$ cat config.mk
export PLATFORM = asap7
export DESIGN_NAME = bp_resolve_queue_flat
export DESIGN_NICKNAME = d
export VERILOG_FILES = /design/src/rtl/bp_resolve_queue_pkg.sv /design/src/rtl/bp_resolve_queue_if.sv /design/src/rtl/bp_fifo.sv /design/src/rtl/bp_resolve_queue.sv /design/src/flat_wrapper.sv
export SDC_FILE = /design/constraint.sdc
export NUM_CORES = 1
export LEC_CHECK = 0
export BUFFER_PORTS_ARGS = -buffer_cell BUFx2_ASAP7_75t_R
export CAP_MARGIN = 15
export CORE_MARGIN = 0.5
export CORE_UTILIZATION = 55
export CORNER = BC
export DETAILED_ROUTE_END_ITERATION = 8
export PLACE_DENSITY = 0.91
export SLEW_MARGIN = 20
export SYNTH_ARGS = -nofsm -noshare
export SYNTH_HDL_FRONTEND = slang
export SYNTH_SLANG_ARGS = --single-unit
$ cat constraint.sdc
# times in ps, capacitances in fF
create_clock -name clk -period 426 [get_ports clk]
set_clock_uncertainty 15 [all_clocks]
set_input_delay 42.6 -clock clk [delete_from_list [all_inputs] [get_ports clk]]
set_output_delay 42.6 -clock clk [all_outputs]
set_load 2 [all_outputs]
$ cat src/rtl/bp_resolve_queue_pkg.sv
// Shared branch-predictor types: queued prediction entry, predictor update payload.
package bp_resolve_queue_pkg;

  localparam int unsigned ADDR_W = 32;

  typedef logic [ADDR_W-1:0] addr_t;

  localparam addr_t DELAY_SLOT_OFFSET = 32'd8;

  typedef struct packed {
    addr_t pc;
    logic  hit;
    logic  dpre;
    addr_t target;
  } bp_entry_t;

  typedef struct packed {
    logic  is_write;
    addr_t pc;
    addr_t dest;
    logic  taken;
  } bp_update_t;

  // A prediction only counts as taken when the predictor actually hit.
  function automatic logic pred_taken(input bp_entry_t e);
    return e.hit & e.dpre;
  endfunction

endpackage

$ cat src/rtl/bp_resolve_queue_if.sv
// Fetch/execute/predictor-update bundle for the branch resolve queue.
interface bp_resolve_queue_if
  import bp_resolve_queue_pkg::*;
#(
  parameter int unsigned DEPTH = 8
);
  localparam int unsigned CNT_W = $clog2(DEPTH) + 1;

  logic             push_valid;
  addr_t            push_pc;
  logic             push_hit;
  logic             push_dpre;
  addr_t            push_target;
  logic             push_ready;
  logic             resolve_valid;
  addr_t            resolve_pc;
  logic             resolve_taken;
  addr_t            resolve_target;
  logic             mispredict;
  addr_t            redirect_pc;
  logic             upd_is_write;
  addr_t            upd_pc;
  addr_t            upd_dest_pc;
  logic             upd_taken;
  logic [CNT_W-1:0] count;

  modport master (
    output push_valid, push_pc, push_hit, push_dpre, push_target,
    output resolve_valid, resolve_pc, resolve_taken, resolve_target,
    input  push_ready, mispredict, redirect_pc,
    input  upd_is_write, upd_pc, upd_dest_pc, upd_taken, count
  );

  modport slave (
    input  push_valid, push_pc, push_hit, push_dpre, push_target,
    input  resolve_valid, resolve_pc, resolve_taken, resolve_target,
    output push_ready, mispredict, redirect_pc,
    output upd_is_write, upd_pc, upd_dest_pc, upd_taken, count
  );
endinterface

$ cat src/rtl/bp_fifo.sv
// In-order prediction storage: circular buffer with occupancy count and synchronous clear.
module bp_fifo
  import bp_resolve_queue_pkg::*;
#(
  parameter int unsigned DEPTH = 8
) (
  input  logic                     clk,
  input  logic                     resetn,
  input  logic                     push,
  input  bp_entry_t                push_data,
  input  logic                     pop,
  input  logic                     clear,
  output bp_entry_t                head,
  output logic [$clog2(DEPTH):0]   count
);
  localparam int unsigned PTR_BITS = $clog2(DEPTH);
  localparam int unsigned CNT_W    = PTR_BITS + 1;

  bp_entry_t           mem [DEPTH];
  logic [PTR_BITS-1:0] wr_ptr;
  logic [PTR_BITS-1:0] rd_ptr;
  logic                do_push_c;
  logic                do_pop_c;

  assign do_push_c = push && (count != CNT_W'(DEPTH));
  assign do_pop_c  = pop && (count != '0);
  assign head      = mem[rd_ptr];

  // Pointers wrap naturally because DEPTH is a power of two.
  always_ff @(posedge clk or negedge resetn) begin
    if (!resetn) begin
      wr_ptr <= '0;
      rd_ptr <= '0;
      count  <= '0;
    end else if (clear) begin
      wr_ptr <= '0;
      rd_ptr <= '0;
      count  <= '0;
    end else begin
      if (do_push_c) wr_ptr <= wr_ptr + PTR_BITS'(1);
      if (do_pop_c)  rd_ptr <= rd_ptr + PTR_BITS'(1);
      count <= count + CNT_W'(do_push_c) - CNT_W'(do_pop_c);
    end
  end

  always_ff @(posedge clk) begin
    if (do_push_c && !clear) mem[wr_ptr] <= push_data;
  end

endmodule

$ cat src/rtl/bp_resolve_queue.sv
// Tracks fetch-time predictions in order, checks them at resolve, raises redirect and predictor update.
module bp_resolve_queue
  import bp_resolve_queue_pkg::*;
#(
  parameter int unsigned DEPTH = 8
) (
  input  logic                 clk,
  input  logic                 resetn,
  bp_resolve_queue_if.slave    bus
);
  localparam int unsigned PTR_BITS = $clog2(DEPTH);
  localparam int unsigned CNT_W    = PTR_BITS + 1;

  bp_entry_t        head;
  bp_entry_t        push_entry;
  logic [CNT_W-1:0] count;
  logic             empty_c;
  logic             mismatch_c;
  logic             push_c;
  logic             pop_c;
  addr_t            redirect_c;
  logic             mispredict_q;
  addr_t            redirect_q;
  bp_update_t       upd_q;

  assign empty_c         = (count == '0);
  assign bus.push_ready  = (count != CNT_W'(DEPTH));
  assign push_entry      = '{pc: bus.push_pc, hit: bus.push_hit,
                             dpre: bus.push_dpre, target: bus.push_target};

  // Resolve against the oldest prediction; an empty queue is a desync.
  always_comb begin
    mismatch_c = 1'b0;
    redirect_c = '0;
    pop_c      = 1'b0;
    push_c     = 1'b0;
    if (bus.resolve_valid) begin
      mismatch_c = empty_c
                || (head.pc != bus.resolve_pc)
                || (pred_taken(head) != bus.resolve_taken)
                || (bus.resolve_taken && (head.target != bus.resolve_target));
      pop_c      = !empty_c;
    end
    if (mismatch_c) begin
      redirect_c = bus.resolve_taken ? bus.resolve_target
                                     : bus.resolve_pc + DELAY_SLOT_OFFSET;
    end
    // Younger entries are wrong-path after a mismatch, so the flush also eats a same-cycle push.
    push_c = bus.push_valid && bus.push_ready && !mismatch_c;
  end

  bp_fifo #(.DEPTH(DEPTH)) u_fifo (
    .clk       (clk),
    .resetn    (resetn),
    .push      (push_c),
    .push_data (push_entry),
    .pop       (pop_c),
    .clear     (mismatch_c),
    .head      (head),
    .count     (count)
  );

  always_ff @(posedge clk or negedge resetn) begin
    if (!resetn) begin
      mispredict_q <= 1'b0;
      redirect_q   <= '0;
      upd_q        <= '0;
    end else begin
      mispredict_q <= mismatch_c;
      redirect_q   <= redirect_c;
      if (bus.resolve_valid) begin
        upd_q <= '{is_write: 1'b1, pc: bus.resolve_pc,
                   dest: bus.resolve_target, taken: bus.resolve_taken};
      end else begin
        upd_q <= '0;
      end
    end
  end

  assign bus.mispredict   = mispredict_q;
  assign bus.redirect_pc  = redirect_q;
  assign bus.upd_is_write = upd_q.is_write;
  assign bus.upd_pc       = upd_q.pc;
  assign bus.upd_dest_pc  = upd_q.dest;
  assign bus.upd_taken    = upd_q.taken;
  assign bus.count        = CNT_W'(count);

endmodule

$ cat src/flat_wrapper.sv
// flat-port wrapper written by rule: the top's interface ports become plain ports
module bp_resolve_queue_flat import bp_resolve_queue_pkg::*;
#(
  parameter int unsigned DEPTH = 8
)
  (clk, resetn, bus_push_valid, bus_push_pc, bus_push_hit, bus_push_dpre, bus_push_target, bus_resolve_valid, bus_resolve_pc, bus_resolve_taken, bus_resolve_target, bus_push_ready, bus_mispredict, bus_redirect_pc, bus_upd_is_write, bus_upd_pc, bus_upd_dest_pc, bus_upd_taken, bus_count);
  bp_resolve_queue_if #(.DEPTH(DEPTH)) bus_i ();
  input  logic clk;
  input  logic resetn;
  input wire logic [$bits(bus_i.push_valid)-1:0] bus_push_valid;
  input wire logic [$bits(bus_i.push_pc)-1:0] bus_push_pc;
  input wire logic [$bits(bus_i.push_hit)-1:0] bus_push_hit;
  input wire logic [$bits(bus_i.push_dpre)-1:0] bus_push_dpre;
  input wire logic [$bits(bus_i.push_target)-1:0] bus_push_target;
  input wire logic [$bits(bus_i.resolve_valid)-1:0] bus_resolve_valid;
  input wire logic [$bits(bus_i.resolve_pc)-1:0] bus_resolve_pc;
  input wire logic [$bits(bus_i.resolve_taken)-1:0] bus_resolve_taken;
  input wire logic [$bits(bus_i.resolve_target)-1:0] bus_resolve_target;
  output wire logic [$bits(bus_i.push_ready)-1:0] bus_push_ready;
  output wire logic [$bits(bus_i.mispredict)-1:0] bus_mispredict;
  output wire logic [$bits(bus_i.redirect_pc)-1:0] bus_redirect_pc;
  output wire logic [$bits(bus_i.upd_is_write)-1:0] bus_upd_is_write;
  output wire logic [$bits(bus_i.upd_pc)-1:0] bus_upd_pc;
  output wire logic [$bits(bus_i.upd_dest_pc)-1:0] bus_upd_dest_pc;
  output wire logic [$bits(bus_i.upd_taken)-1:0] bus_upd_taken;
  output wire logic [$bits(bus_i.count)-1:0] bus_count;
  assign bus_i.push_valid = bus_push_valid;
  assign bus_i.push_pc = bus_push_pc;
  assign bus_i.push_hit = bus_push_hit;
  assign bus_i.push_dpre = bus_push_dpre;
  assign bus_i.push_target = bus_push_target;
  assign bus_i.resolve_valid = bus_resolve_valid;
  assign bus_i.resolve_pc = bus_resolve_pc;
  assign bus_i.resolve_taken = bus_resolve_taken;
  assign bus_i.resolve_target = bus_resolve_target;
  assign bus_push_ready = bus_i.push_ready;
  assign bus_mispredict = bus_i.mispredict;
  assign bus_redirect_pc = bus_i.redirect_pc;
  assign bus_upd_is_write = bus_i.upd_is_write;
  assign bus_upd_pc = bus_i.upd_pc;
  assign bus_upd_dest_pc = bus_i.upd_dest_pc;
  assign bus_upd_taken = bus_i.upd_taken;
  assign bus_count = bus_i.count;
  bp_resolve_queue #(.DEPTH(DEPTH)) u_core (.clk(clk), .resetn(resetn), .bus(bus_i));
endmodule
$ cat asap7_excerpts/config.mk
# Some lines of asap7/config.mk
# The design's config.mk overrides what is set with ?=.
export DONT_USE_CELLS          = *x1p*_ASAP7* *xp*_ASAP7*
export DONT_USE_CELLS          += SDF* ICG*
export MIN_ROUTING_LAYER       ?= M2
export MIN_CLK_ROUTING_LAYER   ?= M4
export MAX_ROUTING_LAYER       ?= M7
$ cat asap7_excerpts/tech.lef
# Some lines of asap7/lef/asap7_tech_1x_201209.lef
LAYER M2
  TYPE ROUTING ;
  DIRECTION HORIZONTAL ;
  WIDTH 0.018 ;
  PITCH 0.045 0.036 ;
END M2
LAYER M3
  TYPE ROUTING ;
  DIRECTION VERTICAL ;
  PITCH 0.036 ;
  WIDTH 0.018 ;
END M3
LAYER M4
  TYPE ROUTING ;
  DIRECTION HORIZONTAL ;
  PITCH 0.048 ;
  WIDTH 0.024 ;
END M4
LAYER M5
  TYPE ROUTING ;
  DIRECTION VERTICAL ;
  PITCH 0.048 ;
  WIDTH 0.024 ;
END M5
LAYER M6
  TYPE ROUTING ;
  DIRECTION HORIZONTAL ;
  PITCH 0.064 ;
  WIDTH 0.032 ;
END M6
LAYER M7
  TYPE ROUTING ;
  DIRECTION VERTICAL ;
  PITCH 0.064 ;
  WIDTH 0.032 ;
  TYPE ROUTING ;
  DIRECTION VERTICAL ;
END M7
# Some lines of asap7/lef/asap7sc7p5t_28_R_1x_220121a.lef
SITE asap7sc7p5t
  CLASS CORE ;
  SIZE 0.054 BY 0.270 ;
END asap7sc7p5t
$ cat asap7_excerpts/setRC.tcl
# Some lines of asap7/setRC.tcl
# kohm/um and fF/um, for estimates until the routed wires are extracted.
set_layer_rc -layer M2 -resistance 4.62311E-02 -capacitance 1.84542E-01
set_layer_rc -layer M3 -resistance 3.63251E-02 -capacitance 1.53955E-01
set_layer_rc -layer M4 -resistance 2.03083E-02 -capacitance 1.89434E-01
set_layer_rc -layer M5 -resistance 1.93005E-02 -capacitance 1.71593E-01
set_layer_rc -layer M6 -resistance 1.18619E-02 -capacitance 1.76146E-01
set_layer_rc -layer M7 -resistance 1.25311E-02 -capacitance 1.47030E-01
set_wire_rc -signal -resistance 3.23151E-02 -capacitance 1.73323E-01
set_wire_rc -clock -resistance 5.13971E-02 -capacitance 1.44549E-01
$ cat asap7_excerpts/cells.lib
/* Excerpt of the cell library that the flow read, with its values unchanged. It holds, for a
   selection of cell families, the type with the most instances after synthesis (run 1). Some cells
   of the worst setup path after layout (run 1) are included. Some of that path's arcs have their
   delay table, with only the index points near the path's slews and loads. Of an arc's conditions,
   only those that set its delay on the path are kept. The other tables are samples, cut to their
   first index points. All files have the units and conditions of the first. Everything else is left
   out. */
/* asap7/lib/NLDM/asap7sc7p5t_AO_RVT_FF_nldm_211120.lib.gz */
library (asap7sc7p5t_AO_RVT_FF_nldm_211120) {
  delay_model : table_lookup;
  capacitive_load_unit (1,ff);
  leakage_power_unit : "1pW";
  time_unit : "1ps";
  voltage_unit : "1V";
  nom_temperature : 0;
  nom_voltage : 0.77;
  operating_conditions (PVT_0P77V_0C) {
    process : 1;
    temperature : 0;
    voltage : 0.77;
  }
  cell (AO21x1_ASAP7_75t_R) {
    area : 0.08748;
    leakage_power () {
      value : 82.0151;
    }
    pin (Y) {
      direction : output;
      function : "(A1 * A2) + (B)";
      max_capacitance : 46.08;
    }
    pin (A1) {
      direction : input;
      capacitance : 0.620008;
    }
    pin (A2) {
      direction : input;
      capacitance : 0.634173;
    }
    pin (B) {
      direction : input;
      capacitance : 0.634463;
    }
  }
}
/* asap7/lib/NLDM/asap7sc7p5t_INVBUF_RVT_FF_nldm_220122.lib.gz */
library (asap7sc7p5t_INVBUF_RVT_FF_nldm_211120) {
  lu_table_template (delay_template_7x7_x1) {
    variable_1 : input_net_transition;
    variable_2 : total_output_net_capacitance;
  }
  cell (BUFx6f_ASAP7_75t_R) {
    area : 0.1458;
    pin (Y) {
      direction : output;
      function : "A";
      max_capacitance : 184.32;
      timing () {
        related_pin : "A";
        timing_sense : positive_unate;
        timing_type : combinational;
        cell_fall (delay_template_7x7_x1) {
          index_1 ("10, 20, 40, 80");
          index_2 ("11.52, 23.04, 46.08");
          values ( \
            "17.745, 22.5971, 31.841", \
            "20.795, 25.6444, 34.9128", \
            "25.426, 30.38, 39.6808", \
            "31.9833, 37.1106, 46.4456" \
          );
        }
      }
    }
    pin (A) {
      direction : input;
      capacitance : 1.33316;
    }
  }
}
/* asap7/lib/NLDM/asap7sc7p5t_OA_RVT_FF_nldm_211120.lib.gz */
library (asap7sc7p5t_OA_RVT_FF_nldm_211120) {
  lu_table_template (delay_template_7x7_x1) {
    variable_1 : input_net_transition;
    variable_2 : total_output_net_capacitance;
  }
  cell (OAI21x1_ASAP7_75t_R) {
    area : 0.11664;
    pin (Y) {
      direction : output;
      function : "(!A1 * !A2) + (!B)";
      max_capacitance : 46.08;
      timing () {
        related_pin : "A2";
        timing_sense : negative_unate;
        timing_type : combinational;
        cell_rise (delay_template_7x7_x1) {
          index_1 ("10, 20");
          index_2 ("2.88, 5.76");
          values ( \
            "14.4116, 21.754", \
            "16.8088, 24.1873" \
          );
        }
      }
    }
    pin (A1) {
      direction : input;
      capacitance : 1.23921;
    }
    pin (A2) {
      direction : input;
      capacitance : 1.07892;
    }
    pin (B) {
      direction : input;
      capacitance : 1.37889;
    }
  }
}
/* asap7/lib/NLDM/asap7sc7p5t_SIMPLE_RVT_FF_nldm_211120.lib.gz */
library (asap7sc7p5t_SIMPLE_RVT_FF_nldm_250407) {
  lu_table_template (delay_template_7x7) {
    variable_1 : input_net_transition;
    variable_2 : total_output_net_capacitance;
  }
  cell (AND2x4_ASAP7_75t_R) {
    area : 0.1458;
    pin (Y) {
      direction : output;
      function : "(A * B)";
      max_capacitance : 184.32;
      timing () {
        related_pin : "A";
        timing_sense : positive_unate;
        timing_type : combinational;
        cell_fall (delay_template_7x7) {
          index_1 ("10, 20");
          index_2 ("2.88, 5.76");
          values ( \
            "15.9704, 18.202", \
            "19.2737, 21.5035" \
          );
        }
      }
    }
    pin (A) {
      direction : input;
      capacitance : 1.12829;
    }
    pin (B) {
      direction : input;
      capacitance : 1.0873;
    }
  }
  cell (NAND2x1_ASAP7_75t_R) {
    area : 0.08748;
    cell_leakage_power : 73.0228;
    leakage_power () {
      value : 73.0228;
    }
    pin (Y) {
      direction : output;
      function : "(!A) + (!B)";
      max_capacitance : 46.08;
      timing () {
        related_pin : "B";
        timing_sense : negative_unate;
        timing_type : combinational;
        cell_rise (delay_template_7x7) {
          index_1 ("5, 10, 20");
          index_2 ("0.72, 1.44");
          values ( \
            "6.22961, 8.31209", \
            "7.80387, 9.91639", \
            "10.0462, 12.84" \
          );
        }
      }
    }
    pin (A) {
      direction : input;
      capacitance : 1.07898;
    }
    pin (B) {
      direction : input;
      capacitance : 1.08055;
    }
  }
  cell (OR3x1_ASAP7_75t_R) {
    area : 0.08748;
    pin (Y) {
      direction : output;
      function : "(A) + (B) + (C)";
      max_capacitance : 46.08;
      timing () {
        related_pin : "C";
        timing_sense : positive_unate;
        timing_type : combinational;
        cell_fall (delay_template_7x7) {
          index_1 ("10, 20");
          index_2 ("0.72, 1.44");
          values ( \
            "20.6325, 23.1986", \
            "22.3352, 24.8895" \
          );
        }
      }
    }
    pin (A) {
      direction : input;
      capacitance : 0.653695;
    }
    pin (B) {
      direction : input;
      capacitance : 0.613187;
    }
    pin (C) {
      direction : input;
      capacitance : 0.646268;
    }
  }
  cell (XOR2x2_ASAP7_75t_R) {
    area : 0.16038;
    pin (Y) {
      direction : output;
      function : "(A * !B) + (!A * B)";
      max_capacitance : 92.16;
      timing () {
        related_pin : "B";
        timing_sense : positive_unate;
        timing_type : combinational;
        when : "!A";
        cell_fall (delay_template_7x7) {
          index_1 ("10, 20");
          index_2 ("1.44, 2.88");
          values ( \
            "19.9638, 22.5394", \
            "22.293, 24.8665" \
          );
        }
      }
    }
    pin (A) {
      direction : input;
      capacitance : 0.995826;
    }
    pin (B) {
      direction : input;
      capacitance : 1.08174;
    }
  }
}
/* asap7/lib/NLDM/asap7sc7p5t_SEQ_RVT_FF_nldm_220123.lib */
library (asap7sc7p5t_SEQ_RVT_FF_nldm_220123) {
  lu_table_template (delay_template_7x7) {
    variable_1 : input_net_transition;
    variable_2 : total_output_net_capacitance;
  }
  power_lut_template (passive_power_template_7x1) {
    variable_1 : input_transition_time;
  }
  cell (DFFASRHQNx1_ASAP7_75t_R) {
    area : 0.37908;
    pin (QN) {
      direction : output;
      function : "IQN";
      max_capacitance : 46.08;
      timing () {
        related_pin : "CLK";
        timing_sense : non_unate;
        timing_type : rising_edge;
        cell_fall (delay_template_7x7) {
          index_1 ("10, 20, 40");
          index_2 ("0.72, 1.44, 2.88");
          values ( \
            "38.0546, 41.9779, 48.2945", \
            "40.8568, 44.7739, 51.0991", \
            "45.0069, 48.9207, 55.2367" \
          );
        }
      }
    }
    pin (CLK) {
      direction : input;
      capacitance : 0.503152;
    }
    pin (D) {
      direction : input;
      capacitance : 0.623429;
    }
    pin (RESETN) {
      direction : input;
      capacitance : 0.802909;
    }
    pin (SETN) {
      direction : input;
      capacitance : 1.16446;
    }
    ff (IQN,IQNN) {
      clear : "!SETN";
      clocked_on : "CLK";
      next_state : "!D";
      preset : "!RESETN";
    }
  }
  cell (DFFHQNx1_ASAP7_75t_R) {
    area : 0.2916;
    leakage_power () {
      value : 150.698;
    }
    pin (QN) {
      direction : output;
      function : "IQN";
      max_capacitance : 46.08;
    }
    pin (CLK) {
      direction : input;
      capacitance : 0.52201;
      internal_power () {
        when : "(!D * !QN)";
        fall_power (passive_power_template_7x1) {
          index_1 ("5, 10, 20");
          values ( \
            "0.729938, 0.724046, 0.718802" \
          );
        }
      }
    }
    pin (D) {
      direction : input;
      capacitance : 0.62135;
    }
    ff (IQN,IQNN) {
      clocked_on : "CLK";
      next_state : "!D";
    }
  }
}
* The excerpt's cells in the synthesized netlist (run 1)
Instances and area:
- DFFHQNx1 | number 528, area 153.965 um^2
- AO21x1 | number 423, area 37.004 um^2
- NAND2x1 | number 421, area 36.829 um^2
- DFFASRHQNx1 | number 109, area 41.320 um^2
- XOR2x2 | number 43, area 6.896 um^2
- OR3x1 | number 33, area 2.887 um^2
- BUFx6f | number 21, area 3.062 um^2
- OAI21x1 | number 14, area 1.633 um^2
- other types (32) | number 1614, area 141.528 um^2
- total | number 3206, area 425.124 um^2

* Cell delays on the worst setup path of the routed design (run 1)
With extracted wires. A load is pins plus wire; the timer also models wire resistance, so a delay can differ from the table's value at that load.
Launch: path type register to register, launch clock arrival 77.5 ps
Arc by arc:
- DFFASRHQNx1 | pins CLK to QN, edges rise to fall, wire delay to the input 0.0 ps, input slew 16.4 ps, fanout 2, load capacitance 1.95 fF, cell delay 45.9 ps
- BUFx3 | pins A to Y, edges fall to fall, wire delay to the input 0.2 ps, input slew 22.5 ps, fanout 5, load capacitance 6.71 fF, cell delay 22.3 ps
- AND2x4 | pins A to Y, edges fall to fall, wire delay to the input 0.3 ps, input slew 15.4 ps, fanout 3, load capacitance 5.38 fF, cell delay 19.4 ps
- BUFx6f | pins A to Y, edges fall to fall, wire delay to the input 0.4 ps, input slew 10.9 ps, fanout 26, load capacitance 21.81 fF, cell delay 16.9 ps
- OA211x2 | pins B to Y, edges fall to fall, wire delay to the input 14.7 ps, input slew 49.9 ps, fanout 1, load capacitance 1.02 fF, cell delay 39.2 ps
- OR4x1 | pins A to Y, edges fall to fall, wire delay to the input 0.2 ps, input slew 10.5 ps, fanout 1, load capacitance 2.05 fF, cell delay 27.6 ps
- XOR2x2 | pins B to Y, edges fall to fall, wire delay to the input 0.4 ps, input slew 17.3 ps, fanout 1, load capacitance 1.39 fF, cell delay 21.5 ps
- OR4x1 | pins B to Y, edges fall to fall, wire delay to the input 0.2 ps, input slew 8.5 ps, fanout 1, load capacitance 0.78 fF, cell delay 24.6 ps
- OR3x1 | pins C to Y, edges fall to fall, wire delay to the input 0.1 ps, input slew 10.1 ps, fanout 1, load capacitance 1.01 fF, cell delay 21.6 ps
- OR4x1 | pins B to Y, edges fall to fall, wire delay to the input 0.2 ps, input slew 10.0 ps, fanout 1, load capacitance 1.65 fF, cell delay 28.2 ps
- OAI21x1 | pins A2 to Y, edges fall to rise, wire delay to the input 0.3 ps, input slew 15.0 ps, fanout 2, load capacitance 3.23 fF, cell delay 16.4 ps
- INVx2 | pins A to Y, edges rise to fall, wire delay to the input 0.4 ps, input slew 25.0 ps, fanout 3, load capacitance 2.37 fF, cell delay 9.4 ps
- OR5x2 | pins D to Y, edges fall to fall, wire delay to the input 0.2 ps, input slew 11.9 ps, fanout 3, load capacitance 5.70 fF, cell delay 48.5 ps
- BUFx6f | pins A to Y, edges fall to fall, wire delay to the input 0.3 ps, input slew 26.4 ps, fanout 7, load capacitance 14.96 fF, cell delay 22.3 ps
- BUFx12f | pins A to Y, edges fall to fall, wire delay to the input 3.3 ps, input slew 20.7 ps, fanout 7, load capacitance 9.39 fF, cell delay 17.1 ps
- NAND2x1 | pins B to Y, edges fall to rise, wire delay to the input 2.5 ps, input slew 12.5 ps, fanout 1, load capacitance 0.79 fF, cell delay 8.6 ps
- OA21x2 | pins B to Y, edges rise to rise, wire delay to the input 0.1 ps, input slew 13.2 ps, fanout 1, load capacitance 0.93 fF, cell delay 16.8 ps
At the end point: data arrival time 507.4 ps, data required time 476.6 ps, slack -30.8 ps

==> results of run 1 <==
-- synthesized netlist by cell type (3+ instances only) --
library cell	number
OR5x1	6
XNOR2x2	35
BUFx6f	21
OR3x1	33
OR2x2	20
OA211x2	231
OA21x2	144
AO33x2	16
XOR2x2	43
BUFx2	166
BUFx4f	3
DFFASRHQNx1	109
AND4x1	6
AOI211x1	11
OR4x1	52
AO21x1	423
NOR2x1	404
OAI22x1	4
INVx1	316
OAI21x1	14
AND2x2	107
AOI21x1	14
NAND2x1	421
DFFHQNx1	528
BUFx3	37
AND5x2	4
AND3x1	22
-- path summary, 6_finish.rpt --
check                                    startpoint                   endpoint  slack (ps)  depth (start not counted)
hold / removal                  bus_push_target[13]   u_core.u_fifo.mem[0][13]           3                          5
setup reg to reg            u_core.u_fifo.rd_ptr[1]   u_core.u_fifo.mem[1][38]         -31                         16
min in group asynchronous                    resetn  u_core.bus.upd_dest_pc[5]          15                          6
setup / recovery            u_core.u_fifo.rd_ptr[1]   u_core.u_fifo.mem[1][38]         -31                         16
hold reg to reg            u_core.u_fifo.mem[2][43]   u_core.u_fifo.mem[2][43]          30                          2
max in group asynchronous                    resetn       u_core.bus.upd_pc[0]         323                          5
-- power groups by stage --
stage	sequential (W)	clock, W	combinational, W
floorplan	0.00383	0	0.00206
global placement	0.00388	0	0.00235
detailed placement	0.00389	0	0.00239
CTS	0.00382	0.00153	0.00253
global route	0.00385	0.00159	0.00268
finish	0.00383	0.00155	0.00260
-- kinds of logic (layout without fill, tap and decap cells) --
logic type | count (synthesis) | in the layout | share of synthesized area (%)
and+or+nand+nor | 1078 | 1078 | 22.6
adders and majority gates | 1 | 1 | 0.0480
buffers and inverters | 546 | 1331 | 7.71
xor gates and xnor gates | 79 | 79 | 2.98
AOI/OAI and AO/OA | 864 | 864 | 20.7
other | 1 | 109 | 0.0103
DFF | 637 | 637 | 45.9
-- through the flow --
| step | TNS, ps | worst slack, ps |
|---|---|---|
| final | -7277 | -30.8 |
| after CTS | -1469 | -13.1 |
| after floorplan | 0 | 2.23 |
| after global placement | -3302 | -12.4 |
| after global routing | -10022 | -35.5 |
| after detailed placement | -4575 | -16.4 |
-- final cells by class --
cell class | count | area (um2)
tie | 109 | 4.77
tap | 256 | 7.46
fill | 2790 | 247
multi-input combinational | 2022 | 198
clock buffer | 46 | 11.4
clock inverter | 10 | 0.846
timing repair buffer | 956 | 85.5
inverter | 319 | 14.1
sequential | 637 | 195
-- timing repair --
action | CTS | global route
hold endpoints to repair | 681 | 0
gates resized for setup | 59 | 27
cloned | 6 | 8
setup endpoints to repair | 425 | 538
hold buffers | 462 | 0
pin swaps | 7 | 7
setup buffers | 9 | 4
-- per-layer routing --
layer	vias up	track usage, %	wire length (um)	share of wire [%]
M1	12100	-	-	-
M2	17500	35.9	3430	31
M3	3146	32.1	5480	49
M4	312	4.21	1850	17
M5	2	3.91	425	3.8
M6	2	0	0	0
M7	-	0	1	0.0089
-- worst max-delay path, delay by kind of cell, from the launching register on --
kind / cells / cell delay [ps]
AO/OA/AOI/OAI: 3 / 72
XOR/XNOR: 1 / 22
buffers and inverters: 5 / 88
flip-flops: 1 / 46
AND/OR/NAND/NOR: 7 / 178
-- state kept, by name, indices dropped and copies added, names as in the netlist, 3 cells and up --
signal and flops:
u_core.u_fifo.mem 528, u_core.bus.redirect_pc 32, u_core.bus.upd_dest_pc 32, u_core.bus.upd_pc 32, u_core.u_fifo.count 4, u_core.u_fifo.rd_ptr 3
u_core.u_fifo.wr_ptr 3
==> results.json, run 1 <==
{
  "avgRoutedWirePerCell_um": 2.57,
  "finalCriticalPeriod_ps": 457,
  "hp-class": "in2reg",
  "placed_area_um2": 463,
  "num_vias": 33000,
  "cts_tree": "done",
  "routed_wl_um": 11200,
  "grt_pass1_wl_um": 16400,
  "holdWs_ps": 3.15,
  "final_cells": 4355,
  "cts_made_buffers": 30,
  "ir_drop_uv": 6640,
  "drt_first_iter_violations": 976,
  "post-route-util_pct": 67.6,
  "start_util_pct": 55.6,
  "design_area_um2": 517,
  "p_int_w": 0.00560,
  "violations": "setup timing",
  "status": "finished with violations",
  "row_count": 102,
  "grt_use_total_pct": 15.6,
  "cts_max_path_buffers": 3,
  "synthTopCellsByArea": "DFFHQNx1 (36%), DFFASRHQNx1 (9.7%), AO21x1 (8.7%)",
  "final-hold-violation-count": 0,
  "synth_area_um2": 425,
  "maxSlewViolCount": 0,
  "drtPass1Iterations": 4,
  "power_frac_clock_pct": 19.4,
  "synth_top_area_cell": "DFFHQNx1",
  "ys_seq_area_share_pct": 45.9,
  "crit_fanout": 26,
  "ios": 239,
  "rsz0062_at_grt": "true",
  "p_sw_share_pct": 29.8,
  "grt_overflow": 0,
  "die_width_um": 28.8,
  "syn_to_final_growth_pct": 21.6,
  "antenna_cells": 0,
  "setup_viol": 511,
  "route.detailed.drc": 0,
  "yosysTopAreaCellShare_pct": 36.2,
  "slowest_stage": "OR5x2",
  "grt_max_degree": 67,
  "dpl.hpwl_um": 6910,
  "clock-sinks": 637,
  "ys_warn_count": 1,
  "h-tree-depth": 1,
  "power_switching_w": 0.00238,
  "port_buffers": 238,
  "path_clk_slew_ps": 21,
  "ys.flop_type": "DFFHQNx1",
  "async_reset_ff_share_pct": 17.1,
  "power_frac_comb_pct": 32.6,
  "yosysUniqueCellTypes": 40,
  "crit_arrival_ps": 507,
  "layout_common_cells": "BUFx2 (709), DFFHQNx1 (528), AO21x1 (422), NAND2x1 (419), NOR2x1 (401)",
  "synth_seq_cells": 637,
  "critPathRequiredTime_ps": 477,
  "p_per_area_nw_per_um2": 15400,
  "ant_nets": 0,
  "leakage_nw": 340,
  "clk_latency_ps": 82,
  "worstPathCellList": "BUFx3, AND2x4, BUFx6f, OA211x2, OR4x1, XOR2x2, OR4x1, OR3x1, OR4x1, OAI21x1, INVx2, OR5x2, BUFx6f, BUFx12f, NAND2x1, OA21x2",
  "coreArea_um2": 764,
  "crit_top_cell": "OR4x1",
  "crit_type": "reg2reg",
  "min_period_over_period_pct": 107,
  "endpoint_kind": "flop",
  "dp.cells": 3810,
  "die_area_um2": 830,
  "relSlewSlack_pct": 40.1,
  "synth_area_per_cell_um2": 0.133,
  "root_buffer": "BUFx8",
  "worst_slack_ps": -30.8,
  "start_kind": "flop",
  "seqPwrFrac_pct": 48.0,
  "maxCapViolCount": 0,
  "worst_pin_slew_ps": 192,
  "die_h_um": 28.8,
  "nets": 4211,
  "gp_congestion": 0.579,
  "drive_above_1_share_pct": 39.7,
  "drt-vias-per-instance": 7.58,
  "synthCells": 3206,
  "clock.fmax_mhz": 2190,
  "layout_commonest_cell": "BUFx2",
  "finalPower_w": 0.00797,
  "max_stage_delay_ps": 48,
  "grt_pass1_vias": 29600
}
No activity file was read; power rests on OpenSTA's default activity.
==> run 2, diff against run 1 <==
Settings changed: BUFFER_PORTS_ARGS -buffer_cell BUFx2_ASAP7_75t_R to default, CORE_UTILIZATION 55 to 57, DONT_BUFFER_PORTS from default to 1, PLACE_DENSITY 0.91 to 0.9.
==> run 2 against run 1 <==
Non-clock buffer count decreased by 77; first-iteration DRC count grew 10%; the run still ends with setup timing unresolved; via count is essentially flat; setup slack got worse by 13 ps; fmax fell by 2.7%.
==> results.json, run 2 (synthesis gave the netlist of run 1 again) <==
{
  "status": "finished with violations",
  "violations": "setup timing",
  "m3WireLength_um": 5460,
  "root_buffer": "BUFx8",
  "layout_commonest_cell": "BUFx2",
  "power_switching_w": 0.00238,
  "maxCapViolCount": 0,
  "drt-vias-per-instance": 7.73,
  "drt_first_iter_violations": 1077,
  "wl_m2_um": 3430,
  "critPathRequiredTime_ps": 487,
  "grt_pass1_vias": 29900,
  "relSlewSlack_pct": 35.2,
  "hp-class": "in2reg",
  "p_sw_share_pct": 29.7,
  "finalCriticalPeriod_ps": 470,
  "syn_to_final_growth_pct": 20.3,
  "setup_viol": 559,
  "row_count": 100,
  "port_buffers": 0,
  "gp_congestion": 0.593,
  "seqPwrFrac_pct": 47.8,
  "dpl.hpwl_um": 6700,
  "die_area_um2": 801,
  "ios": 239,
  "post-route-util_pct": 69.6,
  "routed_wl_um": 11400,
  "endpoint_kind": "flop",
  "power_frac_clock_pct": 20.1,
  "cts_max_path_buffers": 3,
  "ant_nets": 0,
  "min_period_over_period_pct": 110,
  "worst_pin_slew_ps": 207,
  "top_register": "u_core.u_fifo.mem",
  "crit_type": "reg2reg",
  "layout_common_cells": "BUFx2 (648), DFFHQNx1 (528), AO21x1 (423), NAND2x1 (415), NOR2x1 (402)",
  "grt_overflow": 0,
  "wl_m4_um": 2080,
  "start_util_pct": 57.9,
  "clk_latency_ps": 86,
  "grt_use_total_pct": 16.6,
  "path_clk_slew_ps": 30,
  "final_cells": 4273,
  "grt_max_degree": 110,
  "worst_slack_ps": -43.7,
  "crit_fanout": 34,
  "clock.fmax_mhz": 2130,
  "drive_above_1_share_pct": 38.6,
  "drtPass1Iterations": 6,
  "power_frac_comb_pct": 32.1,
  "die_h_um": 28.3,
  "grt_pass1_wl_um": 16800,
  "num_vias": 33000,
  "cts_made_buffers": 30,
  "p_int_w": 0.00563,
  "largest_reg_flops": 528,
  "leakage_nw": 334,
  "die_width_um": 28.3,
  "dp.cells": 3545,
  "maxSlewViolCount": 0,
  "final-hold-violation-count": 0,
  "start_kind": "flop",
  "ir_drop_uv": 11000,
  "route.detailed.drc": 0,
  "avgRoutedWirePerCell_um": 2.68,
  "cts_tree": "done",
  "nets": 4135,
  "rsz0062_at_grt": "true",
  "p_per_area_nw_per_um2": 15700,
  "crit_arrival_ps": 531,
  "clock-sinks": 637,
  "coreArea_um2": 735,
  "dp_slack_ps": -27.8,
  "h-tree-depth": 1,
  "antenna_cells": 0
}
## run 2: changes by cell type in the layout (fill, tap and decap cells not counted), moves of 2 or more
cell	before	now
BUFx2	709	648
BUFx24	1	3
BUFx8	3	6
BUFx4	5	2
INVx2	2	4
BUFx6f	109	99
NAND2x1	419	415
BUFx3	99	96
BUFx4f	16	9
NAND2x2	2	6
BUFx12f	25	21
## run 2: worst paths after layout
| path | start | slack, ps | end | cells after the start |
|---|---|---|---|---|
| min in group asynchronous | resetn | 7 | u_core.bus.upd_pc[11] | 6 |
| hold / removal | bus_push_target[9] | 1 | u_core.u_fifo.mem[0][9] | 5 |
| setup / recovery | u_core.u_fifo.rd_ptr[0] | -44 | u_core.u_fifo.mem[0][16] | 18 |
| setup reg to reg | u_core.u_fifo.rd_ptr[0] | -44 | u_core.u_fifo.mem[0][16] | 18 |
| hold reg to reg | u_core.u_fifo.mem[2][44] | 30 | u_core.u_fifo.mem[2][44] | 2 |
| max in group asynchronous | resetn | 285 | u_core.bus.upd_dest_pc[24] | 7 |
## run 2: repair_timing
item	in CTS	in global routing
pin swaps	9	4
gates cloned	4	4
hold buffers	643	3
setup buffers	13	5
hold endpoints to repair	746	23
endpoints found under the setup margin	475	562
## run 2: area by class of cell
cell class	count	area (um2)
inverter	319	14.1
clock buffer	42	11.8
clock inverter	13	1.31
tie	109	4.77
tap	251	7.32
timing repair inverter	1	0.102
multi-input combinational	2022	198
timing repair buffer	879	78.7
sequential	637	195
fill	2749	224
## run 2: worst max-delay path, cell delays in order (launching register included)
cell and delay [ps]:
DFFASRHQNx1 44, BUFx6f 23, INVx8 14, BUFx6f 18
BUFx12f 15, NAND2x1 6, OA211x2 27, OR4x1 36
XOR2x2 23, OR4x1 24, OR5x1 29, OA31x2 20
OAI21x1 14, BUFx3 16, BUFx6f 14, AND5x2 35
BUFx10 22, NOR2x1 15, AO21x1 18
## run 2: power groups by stage
stage | sequential (W) | combinational [W] | clock, W
after detailed placement | 0.00389 | 0.00226 | 0
final | 0.00383 | 0.00257 | 0.00161
after CTS | 0.00382 | 0.00248 | 0.00159
after global routing | 0.00386 | 0.00265 | 0.00166
after floorplan | 0.00383 | 0.00206 | 0
after global placement | 0.00388 | 0.00222 | 0
## run 2: metrics by stage
step / setup TNS, ps / total power, W / cell area, um2 / hold WS [ps]
after floorplan: 0 / 0.00589 / 430 / 10.7
after global placement: -7505 / 0.00611 / 443 / 13.6
after detailed placement: -9363 / 0.00615 / 443 / 13.8
after CTS: -3550 / 0.00789 / 508 / 0.0168
after global routing: -15453 / 0.00816 / 511 / -1.19
final: -14940 / 0.00801 / 511 / 1.14
## run 2: layer usage
layer / track usage, % / part of all wire [%] / up-vias
M3: 33.6 / 48 / 3412
M5: 4.42 / 4.2 / 4
M6: 0 / 0 / 0
M2: 37.6 / 30 / 17300
M7: 0 / 0 / -
M1: - / - / 11900
M4: 5.70 / 18 / 326
